[src/rtl/sd_card_fsm.sv]
// sd_card_fsm: command layer of an SD card in SPI-less native mode.
// Decodes received command tokens, tracks the card CURRENT_STATE, builds
// response payloads and sequences the read/write block streams.
`timescale 1ns/1ps
module sd_card_fsm #(
    parameter logic [15:0] RCA         = 16'h1234,
    parameter int          ACMD41_BUSY = 2,
    parameter logic [31:0] OCR         = 32'h00FF_8000
) (
    input  logic        iclk,
    input  logic        irst,
    input  logic        icmd_valid,
    input  logic        icmd_crc_err,
    input  logic [5:0]  iindex,
    input  logic [31:0] iarg,
    input  logic        iresp_done,
    input  logic        iread_done,
    input  logic        iwrite_done,
    output logic        oresp_start,
    output logic [2:0]  oresp_type,
    output logic [31:0] oresp_arg,
    output logic        ostart_read,
    output logic        ostart_write,
    output logic        ostop_data,
    output logic [31:0] oaddr,
    output logic [3:0]  ocard_state,
    output logic        obusy
);
    typedef enum logic [3:0] {
        CS_IDLE  = 4'd0, CS_READY = 4'd1, CS_IDENT = 4'd2, CS_STBY = 4'd3, CS_TRAN = 4'd4,
        CS_DATA  = 4'd5, CS_RCV   = 4'd6, CS_PRG   = 4'd7, CS_INA  = 4'd8
    } card_state_t;
    typedef enum logic {CTL_WAIT = 1'b0, CTL_RESP = 1'b1} ctl_state_t;
    typedef enum logic [1:0] {DEC_ILLEGAL = 2'd0, DEC_SILENT = 2'd1, DEC_RESP = 2'd2} dec_kind_t;

    localparam logic [2:0] RT_R1    = 3'd1;
    localparam logic [2:0] RT_R1B   = 3'd2;
    localparam logic [2:0] RT_R2CID = 3'd3;
    localparam logic [2:0] RT_R2CSD = 3'd4;
    localparam logic [2:0] RT_R3    = 3'd5;
    localparam logic [2:0] RT_R6    = 3'd6;
    localparam logic [2:0] RT_R7    = 3'd7;

    card_state_t card_state;
    ctl_state_t  ctl_state;
    logic        rca_valid;
    logic        app_cmd;
    logic        err_crc;
    logic        err_ill;
    logic        pend_read;
    logic        pend_write;
    logic [1:0]  acmd41_cnt;

    card_state_t cs_eff;
    logic        rca_match;
    logic [31:0] r1_status;
    logic        cmd_accept;

    dec_kind_t   dec_kind;
    logic [2:0]  dec_type;
    logic [31:0] dec_arg;
    card_state_t dec_next;
    logic        dec_app;
    logic        dec_clear;
    logic        dec_rca_set;
    logic        dec_cnt_inc;
    logic        dec_load;
    logic        dec_rd;
    logic        dec_wr;
    logic        dec_stop;

    assign ocard_state = card_state;

    // State seen by an incoming command (a programming-done pulse lands first) and its R1 status.
    always_comb begin
        cs_eff     = (card_state == CS_PRG && iwrite_done) ? CS_TRAN : card_state;
        rca_match  = (iarg[31:16] == RCA);
        cmd_accept = icmd_valid && (ctl_state == CTL_WAIT) && (card_state != CS_INA);
        r1_status  = {8'h00, err_crc, err_ill, 9'h000, cs_eff, (cs_eff != CS_PRG), 2'b00,
                      (app_cmd | (iindex == 6'd55)), 5'h00};
    end

    // Command decode: legality against the current state, response and side effects.
    always_comb begin
        dec_kind    = DEC_ILLEGAL;
        dec_type    = RT_R1;
        dec_arg     = r1_status;
        dec_next    = cs_eff;
        dec_app     = 1'b0;
        dec_clear   = 1'b0;
        dec_rca_set = 1'b0;
        dec_cnt_inc = 1'b0;
        dec_load    = 1'b0;
        dec_rd      = 1'b0;
        dec_wr      = 1'b0;
        dec_stop    = 1'b0;
        case (iindex)
            6'd0: begin
                dec_kind  = DEC_SILENT;
                dec_next  = CS_IDLE;
                dec_clear = 1'b1;
            end
            6'd2: if (cs_eff == CS_READY) begin
                dec_kind = DEC_RESP; dec_type = RT_R2CID; dec_arg = 32'h0; dec_next = CS_IDENT;
            end
            6'd3: if (cs_eff == CS_IDENT || cs_eff == CS_STBY) begin
                dec_kind    = DEC_RESP;
                dec_type    = RT_R6;
                dec_arg     = {RCA, 16'h0500 | {10'b0, app_cmd, 5'b0}};
                dec_next    = CS_STBY;
                dec_rca_set = 1'b1;
            end
            6'd7: begin
                dec_kind = DEC_SILENT;
                if (rca_match && cs_eff == CS_STBY) begin
                    dec_kind = DEC_RESP; dec_type = RT_R1B; dec_next = CS_TRAN;
                end else if (!rca_match && cs_eff == CS_TRAN) begin
                    dec_next = CS_STBY;
                end
            end
            6'd8: if (cs_eff == CS_IDLE) begin
                dec_kind = DEC_RESP; dec_type = RT_R7; dec_arg = {20'h0, iarg[11:8], iarg[7:0]};
            end
            6'd9: if (cs_eff == CS_STBY && rca_match) begin
                dec_kind = DEC_RESP; dec_type = RT_R2CSD; dec_arg = 32'h0;
            end
            6'd12: if (cs_eff == CS_DATA || cs_eff == CS_RCV) begin
                dec_kind = DEC_RESP; dec_type = RT_R1B; dec_stop = 1'b1;
                dec_next = (cs_eff == CS_DATA) ? CS_TRAN : CS_PRG;
            end
            6'd13: if (rca_match && cs_eff >= CS_STBY && cs_eff <= CS_PRG) begin
                dec_kind = DEC_RESP;
            end
            6'd15: if (rca_match) begin
                dec_kind = DEC_SILENT; dec_next = CS_INA;
            end
            6'd18: if (cs_eff == CS_TRAN) begin
                dec_kind = DEC_RESP; dec_next = CS_DATA; dec_load = 1'b1; dec_rd = 1'b1;
            end
            6'd23: if (app_cmd && cs_eff == CS_TRAN) begin
                dec_kind = DEC_RESP;
            end
            6'd25: if (cs_eff == CS_TRAN) begin
                dec_kind = DEC_RESP; dec_next = CS_RCV; dec_load = 1'b1; dec_wr = 1'b1;
            end
            6'd41: if (app_cmd && cs_eff == CS_IDLE) begin
                dec_kind = DEC_RESP;
                dec_type = RT_R3;
                if (int'(acmd41_cnt) < ACMD41_BUSY) begin
                    dec_arg     = {2'b00, OCR[29:0]};
                    dec_cnt_inc = 1'b1;
                end else begin
                    dec_arg  = {1'b1, iarg[30], OCR[29:0]};
                    dec_next = CS_READY;
                end
            end
            6'd55: if (!rca_valid || rca_match) begin
                dec_kind = DEC_RESP; dec_app = 1'b1;
            end
            default: dec_kind = DEC_ILLEGAL;
        endcase
    end

    // Card state, control FSM, data-stream sequencing and registered outputs.
    always_ff @(posedge iclk) begin
        if (irst) begin
            card_state   <= CS_IDLE;
            ctl_state    <= CTL_WAIT;
            rca_valid    <= 1'b0;
            app_cmd      <= 1'b0;
            err_crc      <= 1'b0;
            err_ill      <= 1'b0;
            pend_read    <= 1'b0;
            pend_write   <= 1'b0;
            acmd41_cnt   <= 2'd0;
            oresp_start  <= 1'b0;
            oresp_type   <= 3'd0;
            oresp_arg    <= 32'h0;
            ostart_read  <= 1'b0;
            ostart_write <= 1'b0;
            ostop_data   <= 1'b0;
            oaddr        <= 32'h0;
            obusy        <= 1'b0;
        end else begin
            oresp_start  <= 1'b0;
            ostart_read  <= 1'b0;
            ostart_write <= 1'b0;
            ostop_data   <= 1'b0;
            if (iread_done && card_state == CS_DATA) oaddr <= oaddr + 32'd1;
            if (iwrite_done && card_state == CS_RCV) oaddr <= oaddr + 32'd1;
            if (iwrite_done && card_state == CS_PRG) begin
                card_state <= CS_TRAN;
                obusy      <= 1'b0;
            end
            case (ctl_state)
                CTL_WAIT: if (cmd_accept) begin
                    if (icmd_crc_err) begin
                        err_crc <= 1'b1;
                        app_cmd <= 1'b0;
                    end else if (dec_kind == DEC_ILLEGAL) begin
                        err_ill <= 1'b1;
                        app_cmd <= 1'b0;
                    end else begin
                        app_cmd    <= dec_app;
                        card_state <= dec_next;
                        obusy      <= (dec_next == CS_PRG);
                        ostop_data <= dec_stop;
                        if (dec_load) oaddr <= iarg;
                        if (dec_rca_set) rca_valid <= 1'b1;
                        if (dec_cnt_inc) acmd41_cnt <= acmd41_cnt + 2'd1;
                        if (dec_clear) begin
                            rca_valid  <= 1'b0;
                            acmd41_cnt <= 2'd0;
                            err_crc    <= 1'b0;
                            err_ill    <= 1'b0;
                        end
                        if (dec_kind == DEC_RESP) begin
                            oresp_start <= 1'b1;
                            oresp_type  <= dec_type;
                            oresp_arg   <= dec_arg;
                            pend_read   <= dec_rd;
                            pend_write  <= dec_wr;
                            ctl_state   <= CTL_RESP;
                            if (dec_type == RT_R1 || dec_type == RT_R1B) begin
                                err_crc <= 1'b0;
                                err_ill <= 1'b0;
                            end
                        end
                    end
                end
                CTL_RESP: if (iresp_done) begin
                    ctl_state    <= CTL_WAIT;
                    ostart_read  <= pend_read;
                    ostart_write <= pend_write;
                    pend_read    <= 1'b0;
                    pend_write   <= 1'b0;
                end
                default: ctl_state <= CTL_WAIT;
            endcase
        end
    end
endmodule
[config.mk]
export PLATFORM = asap7
export DESIGN_NAME = sd_card_fsm
export DESIGN_NICKNAME = d
export VERILOG_FILES = /design/src/rtl/sd_card_fsm.sv
export SDC_FILE = /design/constraint.sdc
export NUM_CORES = 1
export LEC_CHECK = 0
export BUFFER_PORTS_ARGS = -buffer_cell BUFx2_ASAP7_75t_R
export CAP_MARGIN = 20
export CORE_MARGIN = 1
export CORE_UTILIZATION = 47
export CORNER = TC
export DETAILED_ROUTE_END_ITERATION = 6
export PLACE_DENSITY = 0.71
export SKIP_LAST_GASP = 1
export SLEW_MARGIN = 30
export SYNTH_ARGS = -nofsm -noshare
export SYNTH_HDL_FRONTEND = slang
export SYNTH_SLANG_ARGS = --single-unit
export TNS_END_PERCENT = 5
[constraint.sdc]
# times in ps, capacitances in fF
create_clock -name iclk -period 410 [get_ports iclk]
set_input_delay 20.5 -clock iclk [delete_from_list [all_inputs] [get_ports iclk]]
set_output_delay 20.5 -clock iclk [all_outputs]
set_load 5 [all_outputs]
**After elaboration in Yosys (flattened, before gate mapping)**

Index checks and enable logic that the tools add are counted.

- $add $sub $neg: 2
- Magnitude comparators: 3
- Equality and inequality tests: 35
- Multiplexer cells: 102
- Bitwise operators: 7
- Reductions and logical operators: 33

Operator list:

| operator | count |
|---|---|
| $mux 32 | 9 |
| $pmux 32 s5 | 1 |
| $mux 24 | 3 |
| $mux 4 | 15 |
| $mux 1 | 46 |
| $pmux 4 s9 | 1 |
| $mux 2 | 17 |
| $add 32x1->32 const B | 1 |
| $eq 6x4->1 const B | 5 |
| $mux 29 | 1 |
| $eq 4x3->1 const B | 7 |
| $pmux 2 s13 | 1 |
| $pmux 3 s7 | 1 |
| $reduce_and 5->1 | 4 |
| $eq 6x5->1 const B | 3 |
| $eq 16x13->1 const B | 1 |
| $eq 6x2->1 const B | 2 |
| $eq 6x6->1 const B | 2 |
| $mux 3 | 4 |
| $logic_and 1x1->1 | 11 |
| $ne 2x2->1 const B | 5 |
| $eq 4x2->1 const B | 2 |
| $eq 6x3->1 const B | 1 |
| $logic_not 6->1 | 1 |
| other kinds (24) | 38 |

- Register bits: 85
- Bits of input ports: 45
- Output and inout bits: 76
- Logic and storage cells: 199

**Logic depth before layout (Yosys ltp)**

Gate-level depths: netlist (run 1).

- Depth in word-level cells: 14
- Mapped depth: 11
- Depth with buffers taken out: 8

**Worst setup path before layout (run 1)**

OpenSTA, ideal clock, no wires.

- Path type: flip-flop to flip-flop
- Start point: reg card_state[0] (netlist: ocard_state[0])
- End point: reg oaddr[27]
- Setup time: 21.7 ps
- Data arrival time: 370.2 ps
- Required time: 388.3 ps
- Setup slack: 18.2 ps
- Cell stages (with the launch flop): 11
- Buffers on the path: 2
- Cells stage by stage: DFFHQNx1 -> BUFx4f -> INVx2 -> OR3x1 -> AO211x2 -> OR4x1 -> BUFx3 -> OR4x1 -> OA21x2 -> OR3x1 -> AOI21x1

- Longest elaborated chain between the ends: 13
- Elaborated cells between the ends (all ways): 46
- Classes of those cells: order compare (2); eq/ne (10); mux (21); reduce/logical (13)

Ends and longest elaborated chain:

| element | line | RTL |
|---|---|---|
| start, declared | 44 | `card_state_t card_state;` |
| start signal, assigned | 205 | `card_state <= dec_next;` |
| $eq 4x3->1 | 76 | `cs_eff = (card_state == CS_PRG && iwrite_done) ? CS_TRAN : card_state;` |
| $logic_and 1x1->1 | 76 |  |
| $mux 4 | 76 |  |
| $ge 4x2->1 | 131 | `6'd13: if (rca_match && cs_eff >= CS_STBY && cs_eff <= CS_PRG) begin` |
| $logic_and 1x1->1 (2 in series) | 131 |  |
| $mux 2 | 131 |  |
| $pmux 2 s13 | 97 | `case (iindex)` |
| $logic_not 2->1 | 200 | `end else if (dec_kind == DEC_ILLEGAL) begin` |
| $mux 32 | 200 |  |
| $mux 32 | 197 | `if (icmd_crc_err) begin` |
| $mux 32 | 196 | `CTL_WAIT: if (cmd_accept) begin` |
| $mux 32 (*) | 195 | `case (ctl_state)` |
| end signal, assigned | 189 | `if (iread_done && card_state == CS_DATA) oaddr <= oaddr + 32'd1;` |
| end signal, assigned | 190 | `if (iwrite_done && card_state == CS_RCV) oaddr <= oaddr + 32'd1;` |
| end signal, assigned | 208 | `if (dec_load) oaddr <= iarg;` |
| end, declared | 25 | `output logic [31:0] oaddr,` |

Every way passes the cells marked *; elsewhere a longest branch is shown, timed or not.
A chain may end at the register's enable or synchronous reset.

**Final worst setup path (run 1)**

- Start point: reg card_state[2] (netlist: ocard_state[2])
- End point: reg oaddr[13]

Same word-level chain as after synthesis.

==> flow_summary.json, run 1 <==
{
  "slew_headroom": 0.620,
  "synthArstFlopShare": 0,
  "fin_area_um2": 87.2,
  "rr_endpoint": "oaddr[13]",
  "drv_cap": 0,
  "die_x_um": 14.5,
  "max_stage_delay_ps": 84,
  "ant_nets": 0,
  "die_area_um2": 210,
  "tightest_slew_ps": 122,
  "endpoint_kind": "register",
  "ff2ff_path_depth": 9,
  "finalHoldViolCount": 0,
  "grt_max_degree": 49,
  "crit_path_end": "oaddr[13]",
  "nFillCells": 832,
  "synth_ff_type": "DFFHQNx1",
  "synth.largest_area_cell": "DFFHQNx1",
  "cts.path.max_buffers": 2,
  "via_per_inst": 7.28,
  "cp_max_fo": 10,
  "htreeDepth": 3,
  "antenna_cells": 0,
  "wl_m4_um": 218,
  "setup.worst_path.start": "ocard_state[2]",
  "grt_pass1_vias": 5890,
  "crit_chain": "INVx2 -> NAND2x1 -> AO211x2 -> OR4x1 -> BUFx3 -> OR5x1 -> XNOR2x2 -> OA21x2 -> NOR2x1",
  "cts_made_buffers": 9,
  "cpMaxStageDelayCell": "DFFHQNx1",
  "ir_drop_mv": 1.83,
  "regToRegSetupSlack_ps": 10,
  "dieHeight_um": 14.5,
  "synth.most_common_cell": "INVx1",
  "num_vias": 6387,
  "final.setup.tns_ps": 0,
  "finalCriticalPeriod_ps": 400,
  "max_freq_mhz": 2500,
  "cts.reportedPaths.clkPinSlew_ps": 25,
  "r2r-start": "ocard_state[2]",
  "wirelength_mm": 1.85,
  "hpwlAfterDp_mm": 1.42,
  "p_per_area_nw_per_um2": 4860,
  "syn_area_um2": 73.5,
  "cts-root-buf": "BUFx4",
  "ys_top_cells_by_area": "DFFHQNx1, INVx1, OA21x2, NAND2x1, OR3x1",
  "cp.depth": 9,
  "drt_iter0_drc": 167,
  "drt_first_pass_iters": 4,
  "dpl-instance-area_um2": 82.6,
  "wl_m3_um": 892,
  "routedLengthm2_um": 655,
  "layout-drive-gt1-share": 0.418,
  "start_util": 0.474,
  "ios": 121,
  "slew_violations": 0,
  "worst-path-buf-inv": 2,
  "drc": 0,
  "worst-setup-path-type": "register to register",
  "fp.coreArea_um2": 155,
  "syn_inst": 642,
  "period_share": 0.975,
  "cts_sinks": 73,
  "seq_area_frac_synth": 0.290,
  "startpoint_type": "register",
  "ys_types": 38,
  "hold_class": "primary input to register",
  "synth_common_cells": "INVx1, DFFHQNx1, NAND2x1, OR3x1, BUFx2",
  "post-cts-setup-buffers": 0,
  "port_buffers": 114,
  "area_growth_pct": 18.7,
  "ys_warn_count": 1,
  "status": "finished clean",
  "required_ps": 464,
  "rsz0062_at_grt": "false",
  "insertion_delay_ps": 66,
  "grt_pass1_wl_mm": 2.87,
  "overflow": 0,
  "ys_seq_elements": 73,
  "track_usage": 0.106,
  "rows": 46,
  "setup_viol": 0,
  "cts_tree": "built",
  "globalplace.congestion": 0.585,
  "p_leak_nw": 88.8,
  "skew_ps": 4.23,
  "wl_per_cell_um": 2.11,
  "cp_top_family": "simple AND/OR/NAND/NOR gates",
  "crit_arrival_ps": 454,
  "fin_nets": 825,
  "avgSynthCellArea_um2": 0.114,
  "yosysTopAreaCellShare": 0.290
}
==> placed cells by master, fill, tap and decap left out, types with 3 or more instances in the layout <==
cell | Yosys | layout
OR3x1 | 43 | 43
DFFHQNx1 | 73 | 71
AND3x1 | 33 | 33
AND2x2 | 29 | 29
AND4x1 | 12 | 12
NAND2x1 | 45 | 44
BUFx4 | 0 | 9
NOR2x1 | 34 | 34
OR5x1 | 17 | 17
AO32x1 | 6 | 6
AO21x1 | 28 | 27
INVx3 | 0 | 3
OR4x1 | 24 | 24
AOI21x1 | 8 | 8
XNOR2x2 | 18 | 18
AOI211x1 | 5 | 5
TIELOx1 | 1 | 6
OA211x2 | 24 | 24
NAND3x1 | 6 | 6
AND5x1 | 7 | 7
OAI21x1 | 9 | 9
AO221x1 | 8 | 8
OR2x2 | 18 | 18
BUFx2 | 40 | 151
INVx1 | 91 | 91
BUFx3 | 4 | 21
INVx2 | 3 | 3
OA21x2 | 39 | 39
==> sequential cells by signal, indices dropped and copies added (netlist names) <==
| name | count |
|---|---|
| acmd41_cnt | 2 |
| app_cmd | 1 |
| ctl_state | 1 |
| err_crc | 1 |
| err_ill | 1 |
| oaddr | 32 |
| obusy | 1 |
| ocard_state | 4 |
| oresp_arg | 20 |
| oresp_start | 1 |
| oresp_type | 3 |
| ostart_read | 1 |
| ostart_write | 1 |
| ostop_data | 1 |
| pend_read | 1 |
| pend_write | 1 |
| rca_valid | 1 |
==> area by class of cell <==
cell class / instances / area, um2 / area share
Clock buffer: 11 / 1.43 / 0.0164
Clock inverter: 5 / 0.437 / 0.00502
Inverter: 94 / 4.16 / 0.0477
Multi-Input combinational cell: 424 / 44.0 / 0.504
Sequential cell: 73 / 21.3 / 0.245
Tap cell: 92 / 2.68 / 0.0308
Tie cell: 6 / 0.262 / 0.00301
Timing Repair Buffer: 172 / 12.9 / 0.148
==> stage by stage <==
stage | utilization | hold WS, ps | cells | setup WS [ps] | power (mW)
5_1_grt | 0.563 | 1.59 | 877 | 0.168 | 0.434
3_5_place_dp | 0.533 | 53.3 | 825 | 1.43 | 0.270
4_1_cts | 0.562 | 1.73 | 876 | 9.00 | 0.423
3_3_place_gp | 0.533 | 52.8 | 825 | 5.54 | 0.270
2_1_floorplan | - | 30.5 | 647 | 18.2 | 0.257
6_report | 0.563 | 5.27 | 877 | 10.5 | 0.424
==> worst min-delay path by stage <==
stage	startpoint	end	depth (start not counted)
2_1_floorplan	iarg[6]	oaddr[6]	2
5_1_grt	iarg[31]	oaddr[31]	4
4_1_cts	iresp_done	ctl_state	4
3_5_place_dp	iarg[6]	oaddr[6]	3
3_3_place_gp	iarg[27]	oaddr[27]	3
6_report	iarg[31]	oaddr[31]	4
==> power breakdown <==
group          internal, mW  switching, mW  total (mW)
registers             0.212        0.00155       0.213
clock network        0.0723         0.0839       0.156
logic                0.0230         0.0310      0.0541
total                 0.307          0.116       0.424
==> timing repair <==
| action | CTS | global route |
|---|---|---|
| resized for setup | 1 | 3 |
| hold endpoints to repair | 44 | 1 |
| setup endpoints to repair | 1 | 6 |
| hold buffers | 35 | 1 |
==> worst min-delay path, cell delays in order <==
cell and delay [ps]:
BUFx2 15, BUFx2 19, AND3x1 15, AO21x1 17
==> metal layers <==
layer  vias to the layer above  part of all wire  track usage
M5                           0             0.045       0.0372
M4                          84              0.12       0.0298
M2                        3319              0.35        0.237
M7                           -                 0            0
M6                           0                 0            0
M1                        2480                 -            -
M3                         504              0.48        0.212
==> cells by family after synthesis <==
family | count (synthesis) | synth area share
AOI/OAI and AO/OA | 133 | 0.205
DFF | 73 | 0.290
and+or+nand+nor | 271 | 0.348
xor gates and xnor gates | 20 | 0.0441
buffers and inverters | 144 | 0.112
other | 1 | 0.000595
No activity file was read; power rests on OpenSTA's default activity.
==> run 2: changes to the inputs <==
Settings changed: PLACE_DENSITY 0.71 to 0.69.
Clock period 410 ps to 500 ps, I/O delays scaled along.
==> run 2 against run 1 <==
Hold slack improved by 0.057 ps. Cell count decreased by 2.3%. Core utilization decreased by 0.95 points. Clock skew decreased by 0.067 ps. Register-to-register slack improved by 31 ps. Critical path depth unchanged. First-iteration DRC count decreased by 18%. Sequential share of layout area increased by 0.39 points. Via count decreased by 0.94%. Critical path type unchanged. Largest power group unchanged.
==> flow_summary.json, run 2 (synthesized netlist as in run 1, its figures left out) <==
{
  "status": "finished clean",
  "drv_cap": 0,
  "crit_top_cell": "NAND2x1",
  "ant_nets": 0,
  "cts_resized": 0,
  "largest_register_ff_count": 32,
  "drt_iter0_drc": 137,
  "grt_max_degree": 42,
  "cts_tree": "built",
  "area_growth_pct": 16.7,
  "rows": 46,
  "endpoint_kind": "register",
  "via_per_inst": 7.38,
  "top_register": "oaddr",
  "antenna_cells": 0,
  "overflow": 0,
  "post-cts-setup-buffers": 0,
  "max_stage_delay_ps": 89,
  "rsz0062_at_grt": "false",
  "p_leak_nw": 85.3,
  "drt_first_pass_iters": 5,
  "cp_max_fo": 20,
  "insertion_delay_ps": 65,
  "nFillCells": 859,
  "ir_drop_mv": 1.74,
  "cts_hold_buffers": 30,
  "grt_pass1_wl_mm": 2.88,
  "hpwlAfterDp_mm": 1.43,
  "cts-root-buf": "BUFx4",
  "worst-path-buf-inv": 1,
  "cp_top_family": "simple AND/OR/NAND/NOR gates",
  "p_per_area_nw_per_um2": 4110,
  "finalCriticalPeriod_ps": 459,
  "period_share": 0.917,
  "setup_viol": 0,
  "finalHoldViolCount": 0,
  "cts.reportedPaths.clkPinSlew_ps": 24,
  "ios": 121,
  "port_buffers": 114,
  "cts_sinks": 73,
  "drc": 0,
  "hold_class": "primary input to register",
  "dieHeight_um": 14.5,
  "die_x_um": 14.5,
  "tightest_slew_ps": 137,
  "track_usage": 0.106,
  "slew_violations": 0,
  "worst-setup-path-type": "register to register",
  "crit_chain": "NAND2x1 -> OR3x1 -> OR5x1 -> OA21x2 -> AND4x2 -> NOR2x1 -> BUFx3 -> NAND2x1 -> OA211x2",
  "cts_made_buffers": 9,
  "wirelength_mm": 1.85,
  "cts.path.max_buffers": 2,
  "num_vias": 6327,
  "start_util": 0.474,
  "fin_nets": 805,
  "finalPower_uw": 352,
  "final_common_cell": "BUFx2",
  "layout-drive-gt1-share": 0.397,
  "globalplace.congestion": 0.598,
  "slew_headroom": 0.573,
  "htreeDepth": 3,
  "required_ps": 561,
  "final_cell_mix": "BUFx2, INVx1, DFFHQNx1",
  "crit_arrival_ps": 520,
  "startpoint_type": "register",
  "fp.coreArea_um2": 155,
  "die_area_um2": 210,
  "grt_pass1_vias": 5954,
  "wl_per_cell_um": 2.16,
  "cpMaxStageDelayCell": "DFFHQNx1",
  "max_freq_mhz": 2180,
  "final.setup.tns_ps": 0,
  "skew_ps": 4.17
}
-- run 2: metal layers --
metal / GRT usage / routed length (um) / part of all wire
M2: 0.237 / 676 / 0.37
M6: 0 / 0 / 0
M3: 0.213 / 895 / 0.48
M5: 0.0358 / 75 / 0.041
M7: 0 / 0 / 0
M4: 0.0313 / 199 / 0.11
-- run 2: path summary, 6_finish.rpt --
kind / end / depth (start not counted) / slack (ps) / startpoint
worst min register to register: ostart_read / 1 / 55 / pend_read
worst max-delay path: oresp_type[1] / 9 / 41 / ocard_state[2]
worst min-delay path: oaddr[27] / 4 / 5 / iarg[27]
worst max register to register: oresp_type[1] / 9 / 41 / ocard_state[2]
-- run 2: power breakdown --
part           switching [mW]  total, mW  internal (mW)  leakage (nW)
Sequential            0.00135      0.175          0.174          16.0
Combinational          0.0252     0.0434         0.0181          66.7
Clock                  0.0667      0.134         0.0668          2.59
Total                  0.0933      0.352          0.259          85.3
-- run 2: cell type report --
class	count	area, um2	share of cell area
clock inverters	4	0.569	0.00664
well taps	92	2.68	0.0313
repair buffers	152	11.2	0.131
tie cells	6	0.262	0.00306
inverters	94	4.16	0.0485
clock buffers	12	1.63	0.0191
flip-flops and latches	73	21.3	0.248
multi-input cells	424	43.9	0.512
-- run 2: worst reg2reg max path, stage by stage (launching register included) --
cell and delay [ps]:
DFFHQNx1 89, NAND2x1 44, OR3x1 42, OR5x1 56, OA21x2 32, AND4x2 30
NOR2x1 69, BUFx3 47, NAND2x1 11, OA211x2 36
-- run 2: per-stage QoR --
step,cells,hold slack [ps],worst slack (ps),cell area [um2],util
2_1_floorplan,647,35.0,108,73.7,-
3_3_place_gp,808,56.8,56.4,81.1,0.523
3_5_place_dp,808,55.9,48.0,81.1,0.523
4_1_cts,854,0.307,48.0,85.5,0.552
5_1_grt,857,1.53,28.8,85.7,0.553
6_report,857,5.32,41.3,85.7,0.553
==> run 3: changes to the inputs <==
Settings changed: PLACE_DENSITY 0.69 to default, PLACE_DENSITY_LB_ADDON from default to 0.08.
==> run 3 against run 2 <==
Cell area fell by 0.71%. Largest power group unchanged. Critical path depth fell by 1. Maximum frequency rose by 2.7%. Hold slack got worse by 2.5 ps. Global-route usage fell by 0.14 points. Largest cell class unchanged. Count of clock-buffer cells in the layout fell by 1. Sequential power barely moved. Setup slack improved by 12 ps.
==> flow_summary.json, run 3 (synthesized netlist as in run 1, its figures left out) <==
{
  "endpoint_kind": "register",
  "wl_m4_um": 163,
  "num_vias": 6234,
  "setup_viol": 0,
  "whs_ps": 2.86,
  "grt_pass1_wl_mm": 2.83,
  "routedLengthm2_um": 679,
  "globalplace.congestion": 0.584,
  "layout-drive-gt1-share": 0.395,
  "cts.reportedPaths.clkPinSlew_ps": 25,
  "antenna_cells": 0,
  "dieHeight_um": 14.5,
  "hold_depth": 4,
  "die_x_um": 14.5,
  "final_common_cell": "BUFx2",
  "track_usage": 0.105,
  "startpoint_type": "register",
  "cts_sinks": 73,
  "overflow": 0,
  "rsz0062_at_grt": "false",
  "crit_arrival_ps": 499,
  "p_leak_nw": 84.8,
  "finalCriticalPeriod_ps": 447,
  "rows": 46,
  "cts_tree": "built",
  "cts_made_buffers": 9,
  "wl_per_cell_um": 2.13,
  "cp_max_fo": 15,
  "final_cell_mix": "BUFx2, INVx1, DFFHQNx1",
  "post-cts-setup-buffers": 0,
  "max_freq_mhz": 2240,
  "nFillCells": 901,
  "grt_pass1_vias": 5800,
  "drt_first_pass_iters": 4,
  "drc": 0,
  "fp.coreArea_um2": 155,
  "grt_max_degree": 35,
  "p_per_area_nw_per_um2": 4040,
  "area_growth_pct": 15.8,
  "start_util": 0.474,
  "final.setup.tns_ps": 0,
  "ff2ff_path_depth": 8,
  "htreeDepth": 3,
  "hold_class": "primary input to register",
  "worst-setup-path-type": "register to register",
  "tightest_slew_ps": 197,
  "slew_violations": 0,
  "cts-root-buf": "BUFx4",
  "port_buffers": 114,
  "insertion_delay_ps": 65,
  "drt_iter0_drc": 190,
  "skew_ps": 4.43,
  "status": "finished clean",
  "fin_nets": 802,
  "ant_nets": 0,
  "cts.path.max_buffers": 2,
  "period_share": 0.893,
  "largest_register_ff_count": 32,
  "wl_m3_um": 891,
  "die_area_um2": 210,
  "ios": 121,
  "finalHoldViolCount": 0,
  "ir_drop_mv": 2.24,
  "via_per_inst": 7.30,
  "required_ps": 552,
  "dpl-instance-area_um2": 81.0,
  "drv_cap": 0,
  "slew_headroom": 0.383,
  "wirelength_mm": 1.82,
  "hpwlAfterDp_mm": 1.40,
  "top_register": "oaddr",
  "fin_area_um2": 85.1
}
run 3: changes by cell type in the layout (fill, tap and decap cells not counted):
cell / previous run / this run
INVx6: 0 / 1
BUFx2: 148 / 145
INVx3: 2 / 3
BUFx3: 4 / 5
BUFx6f: 1 / 0
CKINVDCx5p33: 1 / 0
BUFx10: 1 / 0
run 3: worst paths after layout:
check             slack, ps           to           start
hold reg to reg          55  ostart_read       pend_read
setup reg to reg         53    oaddr[28]  ocard_state[0]
setup / recovery         53    oaddr[28]  ocard_state[0]
hold / removal            3    oaddr[17]        iarg[17]
run 3: what timing repair did:
action                                 4_1_cts  5_1_grt
resized for setup                            0        0
hold buffers                                28        2
endpoints found under the hold margin       37        2
run 3: final cells by class:
class | count | area, um2 | share of cell area
clock buffer | 11 | 1.43 | 0.0168
inverter | 94 | 4.16 | 0.0488
tap | 92 | 2.68 | 0.0315
tie | 6 | 0.262 | 0.00308
multi-input combinational | 424 | 43.9 | 0.516
timing repair buffer | 149 | 10.9 | 0.129
sequential | 73 | 21.3 | 0.250
clock inverter | 5 | 0.437 | 0.00514
run 3: critical path, stage by stage, from the launching register on:
cell	delay, ps
DFFHQNx1	99
INVx2	24
OR3x1	36
AO211x2	37
OR4x1	82
OR4x1	69
OR5x1	52
OA21x2	20
NAND2x1	12
run 3: metal layers:
layer  global-route usage  part of all wire
M3                  0.210              0.49
M5                 0.0350             0.044
M4                 0.0343             0.090
M2                  0.232              0.37
M6                      0                 0
M7                      0                 0
run 3: stage by stage:
stage	power (mW)	setup WS, ps	util	cells
after global placement	0.221	64.8	0.523	808
final	0.344	53.3	0.549	854
after detailed placement	0.221	58.5	0.523	808
after global routing	0.354	43.1	0.549	854
after floorplan	0.211	108	-	647
after CTS	0.345	59.6	0.548	852
run 3: where the power goes:
part / internal (mW) / switching [mW] / total [mW] / leakage [nW]
Sequential: 0.174 / 0.00127 / 0.175 / 16.0
Clock: 0.0593 / 0.0671 / 0.126 / 2.37
Combinational: 0.0177 / 0.0249 / 0.0427 / 66.4
Total: 0.251 / 0.0933 / 0.344 / 84.8
